[src/rtl/cla_pkg.sv]
// Shared types and constants for the multi-cycle carry-lookahead adder.
package cla_pkg;

    typedef enum logic [1:0] {
        IDLE,
        RUN,
        DONE
    } state_t;

    localparam int unsigned GROUP = 4;

    // Legal geometry: whole chunks per operand, whole 4-bit groups per chunk.
    function automatic logic params_ok(input int unsigned width, input int unsigned chunk);
        return (chunk != 0) && (chunk % GROUP == 0) && (width >= chunk) && (width % chunk == 0);
    endfunction

endpackage

[src/rtl/cla_multicycle_adder_if.sv]
// Operand/result handshake bundle between the reduction stage and the adder.
interface cla_multicycle_adder_if #(
    parameter int unsigned WIDTH = 64
);
    logic             in_valid;
    logic             in_ready;
    logic [WIDTH-1:0] a;
    logic [WIDTH-1:0] b;
    logic             c_in;
    logic             sub;
    logic             out_valid;
    logic             out_ready;
    logic [WIDTH-1:0] sum;
    logic             c_out;
    logic             ovf;

    modport master (
        output in_valid, a, b, c_in, sub, out_ready,
        input  in_ready, out_valid, sum, c_out, ovf
    );

    modport slave (
        input  in_valid, a, b, c_in, sub, out_ready,
        output in_ready, out_valid, sum, c_out, ovf
    );
endinterface

[src/rtl/cla_slice.sv]
// CHUNK-bit combinational two-level carry-lookahead adder (4-bit groups).
module cla_slice
    import cla_pkg::*;
#(
    parameter int unsigned CHUNK = 16
) (
    input  logic [CHUNK-1:0] a,
    input  logic [CHUNK-1:0] b,
    input  logic             c_in,
    output logic [CHUNK-1:0] s,
    output logic             c_out,
    output logic             c_msb
);
    localparam int unsigned NG = CHUNK / GROUP;

    logic [CHUNK-1:0] p;
    logic [CHUNK-1:0] g;
    logic [CHUNK-1:0] c;
    logic [NG-1:0]    gp;
    logic [NG-1:0]    gg;
    logic [NG:0]      gc;

    // Sum-of-products carry into bit pos of one group: no ripple terms.
    function automatic logic carry_at(input logic [GROUP-1:0] gv, input logic [GROUP-1:0] pv,
                                      input logic ci, input int unsigned pos);
        logic acc;
        logic term;
        term = ci;
        for (int unsigned k = 0; k < pos; k++) term = term & pv[k];
        acc = term;
        for (int unsigned j = 0; j < pos; j++) begin
            term = gv[j];
            for (int unsigned k = j + 1; k < pos; k++) term = term & pv[k];
            acc = acc | term;
        end
        return acc;
    endfunction

    assign p = a ^ b;
    assign g = a & b;

    // Per-group propagate/generate and bit carries from the group's lookahead carry-in.
    for (genvar gi = 0; gi < NG; gi++) begin : g_group
        logic [GROUP-1:0] pv;
        logic [GROUP-1:0] gv;
        assign pv     = p[gi*GROUP +: GROUP];
        assign gv     = g[gi*GROUP +: GROUP];
        assign gp[gi] = &pv;
        assign gg[gi] = carry_at(gv, pv, 1'b0, GROUP);
        for (genvar bi = 0; bi < GROUP; bi++) begin : g_bit
            assign c[gi*GROUP + bi] = carry_at(gv, pv, gc[gi], bi);
        end
    end

    // Second lookahead level: carry into each group straight from group P/G and c_in.
    always_comb begin
        logic acc;
        logic term;
        gc    = '0;
        gc[0] = c_in;
        for (int unsigned j = 1; j <= NG; j++) begin
            term = c_in;
            for (int unsigned k = 0; k < j; k++) term = term & gp[k];
            acc = term;
            for (int unsigned m = 0; m < j; m++) begin
                term = gg[m];
                for (int unsigned k = m + 1; k < j; k++) term = term & gp[k];
                acc = acc | term;
            end
            gc[j] = acc;
        end
    end

    assign s     = p ^ c;
    assign c_out = gc[NG];
    assign c_msb = c[CHUNK-1];

endmodule

[src/rtl/cla_multicycle_adder.sv]
// Multi-cycle WIDTH-bit add/subtract: one CHUNK-bit lookahead slice per cycle, carry chained in a register.
module cla_multicycle_adder
    import cla_pkg::*;
#(
    parameter int unsigned WIDTH = 64,
    parameter int unsigned CHUNK = 16
) (
    input  logic                  clk,
    input  logic                  rst,
    cla_multicycle_adder_if.slave bus
);
    localparam int unsigned NCHUNK = WIDTH / CHUNK;
    localparam int unsigned CW     = (NCHUNK > 1) ? $clog2(NCHUNK) : 1;

    if (!params_ok(WIDTH, CHUNK)) begin : g_param_check
        $error("cla_multicycle_adder: WIDTH must be a multiple of CHUNK and CHUNK a multiple of 4");
    end

    state_t                       state;
    state_t                       state_next;
    logic [CW-1:0]                cnt;
    logic [NCHUNK-1:0][CHUNK-1:0] a_q;
    logic [NCHUNK-1:0][CHUNK-1:0] b_q;
    logic [NCHUNK-1:0][CHUNK-1:0] sum_q;
    logic                         carry_q;
    logic                         c_out_q;
    logic                         ovf_q;
    logic                         in_ready_q;
    logic                         out_valid_q;
    logic                         accept;
    logic                         step;
    logic                         last;
    logic [CHUNK-1:0]             slice_s;
    logic                         slice_co;
    logic                         slice_msb;

    cla_slice #(.CHUNK(CHUNK)) u_slice (
        .a     (a_q[cnt]),
        .b     (b_q[cnt]),
        .c_in  (carry_q),
        .s     (slice_s),
        .c_out (slice_co),
        .c_msb (slice_msb)
    );

    // Next-state and datapath strobes.
    always_comb begin
        state_next = state;
        accept     = 1'b0;
        step       = 1'b0;
        last       = 1'b0;
        unique case (state)
            IDLE: begin
                if (bus.in_valid) begin
                    accept     = 1'b1;
                    state_next = RUN;
                end
            end
            RUN: begin
                step = 1'b1;
                if (cnt == CW'(NCHUNK - 1)) begin
                    last       = 1'b1;
                    state_next = DONE;
                end
            end
            DONE: begin
                if (bus.out_ready) state_next = IDLE;
            end
            default: state_next = IDLE;
        endcase
    end

    // State register with registered handshake flags.
    always_ff @(posedge clk or posedge rst) begin
        if (rst) begin
            state       <= IDLE;
            in_ready_q  <= 1'b1;
            out_valid_q <= 1'b0;
        end else begin
            state       <= state_next;
            in_ready_q  <= (state_next == IDLE);
            out_valid_q <= (state_next == DONE);
        end
    end

    // Operand capture, chunk-wise sum write-back and flag capture on the last chunk.
    always_ff @(posedge clk or posedge rst) begin
        if (rst) begin
            a_q     <= '0;
            b_q     <= '0;
            sum_q   <= '0;
            carry_q <= 1'b0;
            cnt     <= '0;
            c_out_q <= 1'b0;
            ovf_q   <= 1'b0;
        end else if (accept) begin
            a_q     <= bus.a;
            b_q     <= bus.sub ? ~bus.b : bus.b;
            carry_q <= bus.sub ^ bus.c_in;
            cnt     <= '0;
        end else if (step) begin
            sum_q[cnt] <= slice_s;
            carry_q    <= slice_co;
            cnt        <= cnt + CW'(1);
            if (last) begin
                c_out_q <= slice_co;
                ovf_q   <= slice_co ^ slice_msb;
            end
        end
    end

    assign bus.in_ready  = in_ready_q;
    assign bus.out_valid = out_valid_q;
    assign bus.sum       = sum_q;
    assign bus.c_out     = c_out_q;
    assign bus.ovf       = ovf_q;

endmodule

[src/flat_wrapper.sv]
// flat-port wrapper written by rule: the top's interface ports become plain ports
module cla_multicycle_adder_flat import cla_pkg::*;
#(
    parameter int unsigned WIDTH = 64,
    parameter int unsigned CHUNK = 16
)
  (clk, rst, bus_in_valid, bus_a, bus_b, bus_c_in, bus_sub, bus_out_ready, bus_in_ready, bus_out_valid, bus_sum, bus_c_out, bus_ovf);
  cla_multicycle_adder_if #(.WIDTH(WIDTH)) bus_i ();
  input  logic clk;
  input  logic rst;
  input wire logic [$bits(bus_i.in_valid)-1:0] bus_in_valid;
  input wire logic [$bits(bus_i.a)-1:0] bus_a;
  input wire logic [$bits(bus_i.b)-1:0] bus_b;
  input wire logic [$bits(bus_i.c_in)-1:0] bus_c_in;
  input wire logic [$bits(bus_i.sub)-1:0] bus_sub;
  input wire logic [$bits(bus_i.out_ready)-1:0] bus_out_ready;
  output wire logic [$bits(bus_i.in_ready)-1:0] bus_in_ready;
  output wire logic [$bits(bus_i.out_valid)-1:0] bus_out_valid;
  output wire logic [$bits(bus_i.sum)-1:0] bus_sum;
  output wire logic [$bits(bus_i.c_out)-1:0] bus_c_out;
  output wire logic [$bits(bus_i.ovf)-1:0] bus_ovf;
  assign bus_i.in_valid = bus_in_valid;
  assign bus_i.a = bus_a;
  assign bus_i.b = bus_b;
  assign bus_i.c_in = bus_c_in;
  assign bus_i.sub = bus_sub;
  assign bus_i.out_ready = bus_out_ready;
  assign bus_in_ready = bus_i.in_ready;
  assign bus_out_valid = bus_i.out_valid;
  assign bus_sum = bus_i.sum;
  assign bus_c_out = bus_i.c_out;
  assign bus_ovf = bus_i.ovf;
  cla_multicycle_adder #(.WIDTH(WIDTH), .CHUNK(CHUNK)) u_core (.clk(clk), .rst(rst), .bus(bus_i));
endmodule
[config.mk]
export PLATFORM = asap7
export DESIGN_NAME = cla_multicycle_adder_flat
export DESIGN_NICKNAME = d
export VERILOG_FILES = /design/src/rtl/cla_pkg.sv /design/src/rtl/cla_multicycle_adder_if.sv /design/src/rtl/cla_slice.sv /design/src/rtl/cla_multicycle_adder.sv /design/src/flat_wrapper.sv
export SDC_FILE = /design/constraint.sdc
export NUM_CORES = 1
export LEC_CHECK = 0
export BUFFER_PORTS_ARGS = -buffer_cell BUFx2_ASAP7_75t_R
export CAP_MARGIN = 0
export CORE_ASPECT_RATIO = 2
export CORE_UTILIZATION = 35
export CORNER = WC
export CTS_CLUSTER_DIAMETER = 10
export DETAILED_ROUTE_END_ITERATION = 7
export GPL_TIMING_DRIVEN = 0
export SYNTH_ARGS = -nofsm -noshare
export SYNTH_HDL_FRONTEND = slang
export SYNTH_HIERARCHICAL = 1
export SYNTH_MINIMUM_KEEP_SIZE = 0
export SYNTH_SLANG_ARGS = --single-unit
[constraint.sdc]
# times in ps, capacitances in fF
create_clock -name clk -period 1796 [get_ports clk]
set_clock_uncertainty 10 [all_clocks]
set_input_delay 179.6 -clock clk [delete_from_list [all_inputs] [get_ports clk]]
set_output_delay 179.6 -clock clk [all_outputs]
set_load 0.5 [all_outputs]
==> key figures, run 1 <==
Run status
  • Status: completed

Cells and area
  • Nets: 1663
  • Final Core Density: 43.8%
  • Diode count: 0
  • Register area: 75.8 sq um
  • Share of cells above drive strength 1: 44.3%
  • Finished Layout Cells: 1757
  • Multi-input gate area: 74.2 sq um
  • Area grow syn2layout: 24.1%
  • # fillers: 2420

Place
  • Placed cell count: 1725
  • IO Port Bufs: 200
  • Final weighted congestion of routability-driven global placement: 0.548
  • Post-DP HPWL: 3080 um

STA
  • Slew headroom: 27.9%
  • Final hold vios: 0
  • Final worst-path cycle share: 51.1%
  • Hold slack final: 80.3 ps
  • Max-slew violation count: 0
  • RSZ-0062 raised after global routing: false
  • Min cycle time layout: 918 ps
  • Worst-Margin Slew: 231 ps
  • # setup viols final: 0
  • Fmax achieved: 1090 MHz

CTS
  • Post-CTS Setup Bufs: 0
  • Hold-fix buffers, CTS: 0
  • Clock sinks: 200
  • PostCTS Resize Cnt: 0
  • TritonCTS clock tree: built
  • Clock Latency Late Sink: 117 ps
  • Total CTS buffers: 17
  • Clk pin slew, worst setup/hold paths: 22 ps
  • CTS H-tree depth: 4
  • Root Buffer: BUFx8
  • Clk buf depth: 2

Critical path
  • Reg-to-Reg End: u_core/bus.sum[22]
  • Bufs and invs on worst path: 4
  • Required @ worst endpoint: 1868 ps
  • Worst Reg-to-Reg Cells: 14
  • Critical Path Sink Type: flip-flop
  • Peak fanout along the critical path: 10
  • CP startpoint: u_core/cnt[0]
  • Crit start category: flip-flop
  • Arrival @ worst endpoint: 990 ps
  • Cell repeated most along the worst path: FAx1
  • Cell Chain, Critical Path: BUFx2 > BUFx3 > NAND2x1 > OA211x2 > AO21x1 > OA22x2 > OA211x2 > AO21x1 > BUFx6f > FAx1 > INVx1 > FAx1 > FAx1 > OA21x2
  • R2R setup slack: 878 ps
  • Slowest-stage cell, CP: FAx1
  • Critical Path Max Stage Delay: 183 ps
  • RR Startpoint: u_core/cnt[0]
  • Crit path kind: reg2reg
  • Delay-heaviest family, CP: compound AO/OA/AOI/OAI gates

Synth
  • #FFs+latches synth: 200
  • Post-Syn Area: 164 sq um
  • Post-Syn Area per Cell: 0.150 sq um
  • Sequential element share of the synthesized area: 46.3%
  • Synth unique cells: 34
  • Area leader, netlist: DFFASRHQNx1
  • Ranking of synthesized cells by area: DFFASRHQNx1, OA21x2, NAND2x1
  • Syn Inst Count: 1095
  • Count of warnings emitted by yosys: 34
  • Yosys top cell area share: 46.3%

Detailed routing
  • Post-route ant nets: 0
  • DR vias: 10900
  • Max Used Layer: M5
  • Routed WL: 3870 um
  • Iter 0 DRT Violations: 226
  • Pre-Repair DR Iteration Count: 4
  • M4 WL: 328 um
  • M3 routed WL: 1840 um
  • WL per Instance: 2.20 um
  • M2 wire length: 1640 um
  • # DRC: 0
  • Vias per inst: 6.19

Die
  • Std-Cell Rows: 113
  • I/O pin count: 202
  • Die Wd: 17.3 um
  • Core Region: 465 sq um
  • Height of the die: 32.6 um
  • Die area: 564 sq um
  • Initial Util: 35.3%

Run
  • Max-cap violations: 0

Power
  • Max IR drop VDD: 1.48 mV
  • Static leakage: 1.87 uW
  • Total power: 800 uW
  • Pwr/cell area: 3930 nW/um^2

Worst hold path
  • Worst min-delay path class: in2async

Global route
  • Vias in the first global route: 9927
  • Gr ovfl total: 0
  • GRT Util Overall: 8.36%
  • First-pass GRT wire length: 5830 um
  • Largest net degree at the start of global routing: 40
-- cell families after synthesis --
group / after synthesis / synth area share [%]
fa+ha+maj: 16 / 1.77
compound gates: 317 / 20.5
other cells: 1 / 0.0267
buf+inv: 198 / 8.38
xor+xnor: 82 / 8.03
simple gates: 281 / 15.1
flops: 200 / 46.3
-- cells in the mapped netlist (all sizes together) --
| master | number |
|---|---|
| TIEHI | 1 |
| MAJ | 5 |
| AND2 | 4 |
| OA221 | 1 |
| OR3 | 4 |
| AO211 | 1 |
| OR2 | 35 |
| OA21 | 199 |
| BUF | 71 |
| AOI211 | 1 |
| OA222 | 2 |
| OA22 | 2 |
| AND3 | 3 |
| OAI21 | 32 |
| AO31 | 1 |
| XNOR2 | 5 |
| FA | 11 |
| INV | 127 |
| NOR2 | 1 |
| NAND2 | 229 |
| AND4 | 3 |
| OR4 | 2 |
| XOR2 | 77 |
| DFFASRHQN | 200 |
| AO21 | 41 |
| AO22 | 2 |
| OA211 | 35 |
-- final cells by class --
class / count / area share, %
flip-flops and latches: 200 / 37.3
multi-input cells: 696 / 36.5
tie cells: 200 / 4.30
well taps: 226 / 3.24
clock inverters: 14 / 1.19
repair buffers: 205 / 7.96
plain buffers: 71 / 4.01
clock buffers: 18 / 2.71
inverters: 127 / 2.77
-- worst max-delay path by stage --
stage               slack, ps             endpoint  cells past startpoint
detailed placement        880    u_core/bus.sum[6]                     13
floorplan                 393  u_core/bus.in_ready                      1
finish                    878   u_core/bus.sum[22]                     14
CTS                       877   u_core/bus.sum[54]                     13
global placement        -0.03  u_core/bus.in_ready                      2
global route              849   u_core/bus.sum[22]                     13
-- sequential cells by signal, indices dropped and copies added (netlist names) --
| register | count |
|---|---|
| u_core/bus.sum | 64 |
| u_core/bus.c_out | 1 |
| u_core/bus.out_valid | 1 |
| u_core/a_q | 64 |
| u_core/bus.ovf | 1 |
| u_core/state | 1 |
| u_core/bus.in_ready | 1 |
| u_core/cnt | 2 |
| u_core/b_q | 64 |
| u_core/carry_q | 1 |
-- worst reg2reg max path, stage delays in order (launching register included) --
cell and delay (ps):
DFFASRHQNx1 96, BUFx2 62, BUFx3 64, NAND2x1 21, OA211x2 55, AO21x1 49, OA22x2 47, OA211x2 54
AO21x1 38, BUFx6f 30, FAx1 29, INVx1 28, FAx1 45, FAx1 183, OA21x2 73
-- power breakdown --
| group | internal (uW) | switching, uW | leakage [uW] |
|---|---|---|---|
| combinational | 243 | 226 | 1.19 |
| sequential | 188 | 38.6 | 0.535 |
| clock | 56.1 | 46.1 | 0.149 |
| total | 487 | 311 | 1.87 |
-- metrics by stage --
stage | TNS [ps] | cell area, sq um | worst slack (ps)
after floorplan | 0 | 173 | 393
final | 0 | 203 | 878
after global routing | 0 | 203 | 849
after global placement | -0.0282 | 194 | -0.0282
after detailed placement | 0 | 195 | 880
after CTS | 0 | 203 | 877
-- cell usage in the layout (no fill, tap or decap), drive strengths merged, types with 3 or more instances in the layout --
master     Yosys  layout
AND2           4       4
AND3           3       3
AND4           3       3
AO21          41      41
BUF           71     294
CKINVDC        0       4
DFFASRHQN    200     200
FA            11      11
INV          127     137
MAJ            5       5
NAND2        229     229
OA21         199     199
OA211         35      35
OAI21         32      32
OR2           35      35
OR3            4       4
TIEHI          1     200
XNOR2          5       5
XOR2          77      77
-- routing by layer --
metal	track usage [%]	vias up
M3	16.1	566
M7	0	-
M1	-	4110
M4	2.57	52
M6	0	0
M5	1.59	0
M2	20.8	6153
No activity file was read; power rests on OpenSTA's default activity.
==> run 2, diff against run 1 <==
==> constraint.sdc (replaced) <==
# times in ps, capacitances in fF
create_clock -name clk -period 910 [get_ports clk]
set_clock_uncertainty 10 [all_clocks]
set_input_delay 91 -clock clk [delete_from_list [all_inputs] [get_ports clk]]
set_output_delay 91 -clock clk [all_outputs]
set_load 0.5 [all_outputs]
==> run 2 against run 1 <==
Count of clock-buffer cells in the layout is 2 higher. Sequential power is 98% higher. Setup slack worse by 830 ps. Sequential share of layout area is 0.84 points lower. Clock power is 98% higher. Die area stayed put. Combinational power is 100% higher. Largest cell class unchanged. Largest power group unchanged. Highest routed layer unchanged.
==> key figures, run 2 (synthesis gave the netlist of run 1 again) <==
Detailed routing
  • Routed WL: 3920 um
  • Pre-Repair DR Iteration Count: 4
  • WL per Instance: 2.15 um
  • DR vias: 11200
  • Vias per inst: 6.13
  • Post-route ant nets: 0
  • Iter 0 DRT Violations: 167
  • # DRC: 0

Critical path
  • Cell repeated most along the worst path: FAx1
  • Slowest-stage cell, CP: DFFASRHQNx1
  • Cell Chain, Critical Path: BUFx2 > BUFx3 > NAND2x1 > OA211x2 > AO21x1 > OA22x2 > OA211x2 > AO21x1 > BUFx6f > AO21x2 > FAx1 > INVx1 > FAx1 > FAx1 > BUFx3 > OA21x2
  • Worst Reg-to-Reg Cells: 16
  • Delay-heaviest family, CP: compound AO/OA/AOI/OAI gates
  • Bufs and invs on worst path: 5
  • Required @ worst endpoint: 982 ps
  • Arrival @ worst endpoint: 933 ps
  • R2R setup slack: 49 ps
  • Critical Path Sink Type: flip-flop
  • Levels on crit path: 16
  • Peak fanout along the critical path: 10
  • Crit start category: flip-flop
  • Critical Path Max Stage Delay: 95 ps
  • Crit path kind: reg2reg

CTS
  • CTS H-tree depth: 4
  • Clock Latency Late Sink: 117 ps
  • PostCTS Resize Cnt: 0
  • Clock sinks: 200
  • Clk buf depth: 2
  • Root Buffer: BUFx8
  • Total CTS buffers: 17
  • TritonCTS clock tree: built
  • Clk pin slew, worst setup/hold paths: 22 ps

STA
  • Fin Setup TNS: 0 ps
  • Fmax achieved: 1160 MHz
  • RSZ-0062 raised after global routing: false
  • Final hold vios: 0
  • Max-slew violation count: 0
  • Final worst-path cycle share: 94.6%
  • Min cycle time layout: 861 ps
  • Slew headroom: 41.4%
  • # setup viols final: 0
  • Setup ws final: 49.2 ps
  • Worst-Margin Slew: 188 ps

Place
  • DP Worst Slack: 0.393 ps
  • Final weighted congestion of routability-driven global placement: 0.545
  • Post-DP HPWL: 3070 um
  • IO Port Bufs: 200

Power
  • Clk pwr share: 12.6%
  • Pwr/cell area: 7660 nW/um^2
  • Max IR drop VDD: 3.45 mV
  • Sw Ratio: 38.6%
  • Internal power: 976 uW
  • Total power: 1590 uW
  • Combinational power share: 59.1%
  • Static leakage: 1.94 uW
  • P_sw: 615 uW
  • Sequential share of power: 28.2%

Die
  • I/O pin count: 202
  • Die area: 564 sq um
  • Height of the die: 32.6 um
  • Initial Util: 35.3%
  • Core Region: 465 sq um
  • Std-Cell Rows: 113
  • Die Wd: 17.3 um

Run
  • Max-cap violations: 0

Cells and area
  • Area grow syn2layout: 26.9%
  • Most frequent cells in the layout: BUFx2, NAND2x1, DFFASRHQNx1, TIEHIx1, OA21x2
  • Diode count: 0
  • Share of cells above drive strength 1: 46.6%
  • Nets: 1730
  • Commonest non-fill, non-tap cell in the layout: BUFx2
  • Final Core Density: 44.8%

Global route
  • Vias in the first global route: 10200
  • First-pass GRT wire length: 5950 um
  • Largest net degree at the start of global routing: 53
  • GRT Util Overall: 8.49%
  • Gr ovfl total: 0

Run status
  • Status: completed

Worst hold path
  • Worst min-delay path class: in2async
==> run 2: changes by cell type in the layout (fill, tap and decap cells not counted), sizes merged <==
cell     delta
BUF        +69
CKINVDC     -1
INV         -1
==> run 2: timing repair <==
action / in CTS / in global routing
setup endpoints to repair: 5 / 0
endpoints found under the hold margin: 92 / 4
hold buffers: 62 / 4
setup buffers: 2 / 0
==> run 2: tightest hold or removal path, stage by stage <==
cell	delay (ps)
BUFx2	23
BUFx2	32
INVx6	31
==> run 2: final timing paths <==
kind / start / end
max: u_core/cnt[0] / u_core/bus.sum[26]
min: rst / u_core/b_q[26]
max reg2reg: u_core/cnt[0] / u_core/bus.sum[26]
min reg2reg: u_core/b_q[20] / u_core/b_q[20]
max in group asynchronous: rst / u_core/a_q[7]
min in group clk: bus_out_ready / u_core/bus.out_valid
==> run 2: cell type report <==
class	instances	area (sq um)
fillers	2443	257
multi-input cells	696	74.2
inverters	127	5.66
repair buffers	272	21.1
clock buffers	20	5.79
clock inverters	12	1.91
plain buffers	71	8.15
flip-flops and latches	200	75.8
tie cells	200	8.75
well taps	226	6.59
==> run 2: through the flow <==
stage	hold WS, ps	area [sq um]	cells
floorplan	87.6	173	1294
global placement	90.9	194	1720
detailed placement	90.4	195	1724
CTS	0.0198	208	1820
global route	6.52	208	1824
finish	8.42	208	1824
==> run 2: layer usage <==
layer	vias to the layer above	wire (um)	track usage, %
M3	561	1870	16.3
M1	4244	-	-
M2	6320	1700	21.5
M4	47	295	2.36
M5	0	55	1.54
M6	0	0	0
M7	-	0	0
==> run 2: power by group through the flow <==
stage | clock [uW] | sequential (uW) | combinational, uW
after floorplan | 0 | 443 | 760
after global placement | 0 | 456 | 927
after detailed placement | 0 | 453 | 932
after CTS | 204 | 450 | 950
after global routing | 211 | 457 | 992
final | 202 | 450 | 943
==> run 3, diff against run 2 <==
--- a/config.mk
+++ b/config.mk
@@ -7,12 +7,15 @@
 export LEC_CHECK = 0
 export BUFFER_PORTS_ARGS = -buffer_cell BUFx2_ASAP7_75t_R
 export CAP_MARGIN = 0
+export CELL_PAD_IN_SITES_DETAIL_PLACEMENT = 1
+export CELL_PAD_IN_SITES_GLOBAL_PLACEMENT = 1
 export CORE_ASPECT_RATIO = 2
 export CORE_UTILIZATION = 35
 export CORNER = WC
 export CTS_CLUSTER_DIAMETER = 10
 export DETAILED_ROUTE_END_ITERATION = 7
 export GPL_TIMING_DRIVEN = 0
+export PLACE_DENSITY_LB_ADDON = 0.1
 export SYNTH_ARGS = -nofsm -noshare
 export SYNTH_HDL_FRONTEND = slang
 export SYNTH_HIERARCHICAL = 1
==> run 3 against run 2 <==
Core utilization is 0.097 points lower. Cell count about the same. Largest cell class unchanged. Highest routed layer unchanged. Via count up 0.84%. Largest power group unchanged. Maximum frequency decreased by 2.4%. Count of clock-buffer cells in the layout grew 3. Global-route usage grew 0.70 points. Hold slack improved by 14 ps. Combinational power grew 1%. Cell area down 0.22%.
==> key figures, run 3 (synthesis gave the netlist of run 1 again) <==
Critical path
  • Peak fanout along the critical path: 10
  • Crit path kind: reg2reg
  • RR Startpoint: u_core/cnt[0]
  • Crit start category: flip-flop
  • Worst Reg-to-Reg Cells: 15
  • Arrival @ worst endpoint: 953 ps
  • R2R setup slack: 28 ps
  • Critical Path Sink Type: flip-flop
  • Required @ worst endpoint: 981 ps
  • Reg-to-Reg End: u_core/bus.sum[10]

Detailed routing
  • Routed WL: 4230 um
  • DR vias: 11300
  • Vias per inst: 6.17
  • Post-route ant nets: 0
  • # DRC: 0
  • Iter 0 DRT Violations: 189
  • Pre-Repair DR Iteration Count: 3
  • WL per Instance: 2.32 um

Cells and area
  • Most frequent cells in the layout: BUFx2, NAND2x1, DFFASRHQNx1, TIEHIx1, OA21x2
  • Final Core Density: 44.7%
  • Area grow syn2layout: 26.7%
  • Nets: 1731
  • Diode count: 0
  • Commonest non-fill, non-tap cell in the layout: BUFx2
  • Share of cells above drive strength 1: 46.7%
  • Finished Layout Cells: 1825
  • # fillers: 2991

STA
  • # setup viols final: 0
  • Final hold vios: 0
  • Max-slew violation count: 0
  • Min cycle time layout: 882 ps
  • RSZ-0062 raised after global routing: false
  • Final worst-path cycle share: 97.0%
  • Slew headroom: 43.3%
  • Worst-Margin Slew: 182 ps
  • Fmax achieved: 1130 MHz

Global route
  • First-pass GRT wire length: 6410 um
  • Gr ovfl total: 0
  • GRT Util Overall: 9.19%
  • Vias in the first global route: 11100
  • Largest net degree at the start of global routing: 52

Power
  • P_sw: 620 uW
  • Max IR drop VDD: 2.47 mV
  • Combinational power share: 59.5%
  • Sequential share of power: 28.0%
  • Sw Ratio: 38.7%
  • Pwr/cell area: 7730 nW/um^2
  • Static leakage: 1.94 uW
  • Total power: 1600 uW
  • Internal power: 982 uW
  • Clk pwr share: 12.5%

Place
  • IO Port Bufs: 200
  • Final weighted congestion of routability-driven global placement: 0.561
  • Post-DP HPWL: 3330 um
  • Placed cell count: 1724

Run status
  • Status: completed

CTS
  • Clk pin slew, worst setup/hold paths: 23 ps
  • CTS H-tree depth: 4
  • TritonCTS clock tree: built
  • Clk buf depth: 2
  • Clock Latency Late Sink: 118 ps
  • PostCTS Resize Cnt: 0
  • Root Buffer: BUFx8
  • Clock sinks: 200
  • Total CTS buffers: 17

Run
  • Max-cap violations: 0

Die
  • I/O pin count: 202
  • Std-Cell Rows: 113
  • Die Wd: 17.3 um
  • Core Region: 465 sq um
  • Initial Util: 35.3%
  • Die area: 564 sq um
  • Height of the die: 32.6 um

Worst hold path
  • Hold path start: bus_out_ready
  • Hold depth: 4
  • WHS Endpoint: u_core/bus.out_valid
  • Worst min-delay path class: in2reg
## run 3: repair_timing
action	in CTS	in global routing
hold buffers	67	0
hold endpoints to repair	85	0
setup buffers	2	0
endpoints found under the setup margin	8	0
## run 3: per-layer routing
| metal | wire length, um | share of wire, % | track usage [%] |
|---|---|---|---|
| M4 | 236 | 5.6 | 2.23 |
| M7 | 0 | 0 | 0 |
| M3 | 2220 | 52 | 19.7 |
| M5 | 87 | 2.1 | 2.14 |
| M6 | 0 | 0 | 0 |
| M2 | 1690 | 40 | 20.6 |
## run 3: how the worst max path moves through the flow
stage / startpoint / end / slack (ps) / cells after the start
3_3_place_gp: rst / u_core/bus.in_ready / -48 / 2
6_report: u_core/cnt[0] / u_core/bus.sum[10] / 28 / 15
2_1_floorplan: u_core/cnt[0] / u_core/bus.sum[10] / 94 / 15
4_1_cts: u_core/cnt[0] / u_core/bus.sum[10] / 28 / 15
5_1_grt: u_core/cnt[0] / u_core/bus.sum[10] / 4 / 16
3_5_place_dp: u_core/cnt[0] / u_core/bus.sum[10] / -39 / 14
## run 3: worst max-delay path, stage by stage (launching register included)
cell and delay, ps:
DFFASRHQNx1 100, INVx1 70, BUFx2 91, OAI21x1 34, AO21x1 53, OA22x2 47
OA211x2 55, AO21x1 38, BUFx6f 30, AO21x2 43, FAx1 32, INVx1 29
FAx1 51, FAx1 73, BUFx3 44, OA21x2 35
## run 3: power by group through the flow
stage / logic [uW] / clock network, uW / registers [uW]
2_1_floorplan: 760 / 0 / 443
6_report: 953 / 201 / 449
5_1_grt: 1000 / 210 / 456
3_5_place_dp: 945 / 0 / 453
4_1_cts: 965 / 204 / 450
3_3_place_gp: 935 / 0 / 454
## run 3: cell type report
cell class | instances | area, sq um | area share [%]
Timing Repair Buffer | 273 | 21.3 | 10.3
Tie cell | 200 | 8.75 | 4.22
Sequential cell | 200 | 75.8 | 36.5
Tap cell | 226 | 6.59 | 3.18
Clock buffer | 23 | 6.28 | 3.03
Buffer | 71 | 8.15 | 3.93
Multi-Input combinational cell | 696 | 74.2 | 35.8
Inverter | 127 | 5.66 | 2.73
Clock inverter | 9 | 0.773 | 0.372
## run 3: per-stage QoR
| step | hold slack [ps] | cell area [sq um] | setup TNS, ps | setup WS [ps] |
|---|---|---|---|---|
| global placement | 91.5 | 194 | -143 | -48.5 |
| detailed placement | 91.1 | 195 | -172 | -39.1 |
| finish | 22.8 | 208 | 0 | 27.7 |
| global route | 16.4 | 208 | 0 | 3.62 |
| CTS | 15.3 | 208 | 0 | 28.3 |
| floorplan | 87.6 | 173 | 0 | 93.8 |
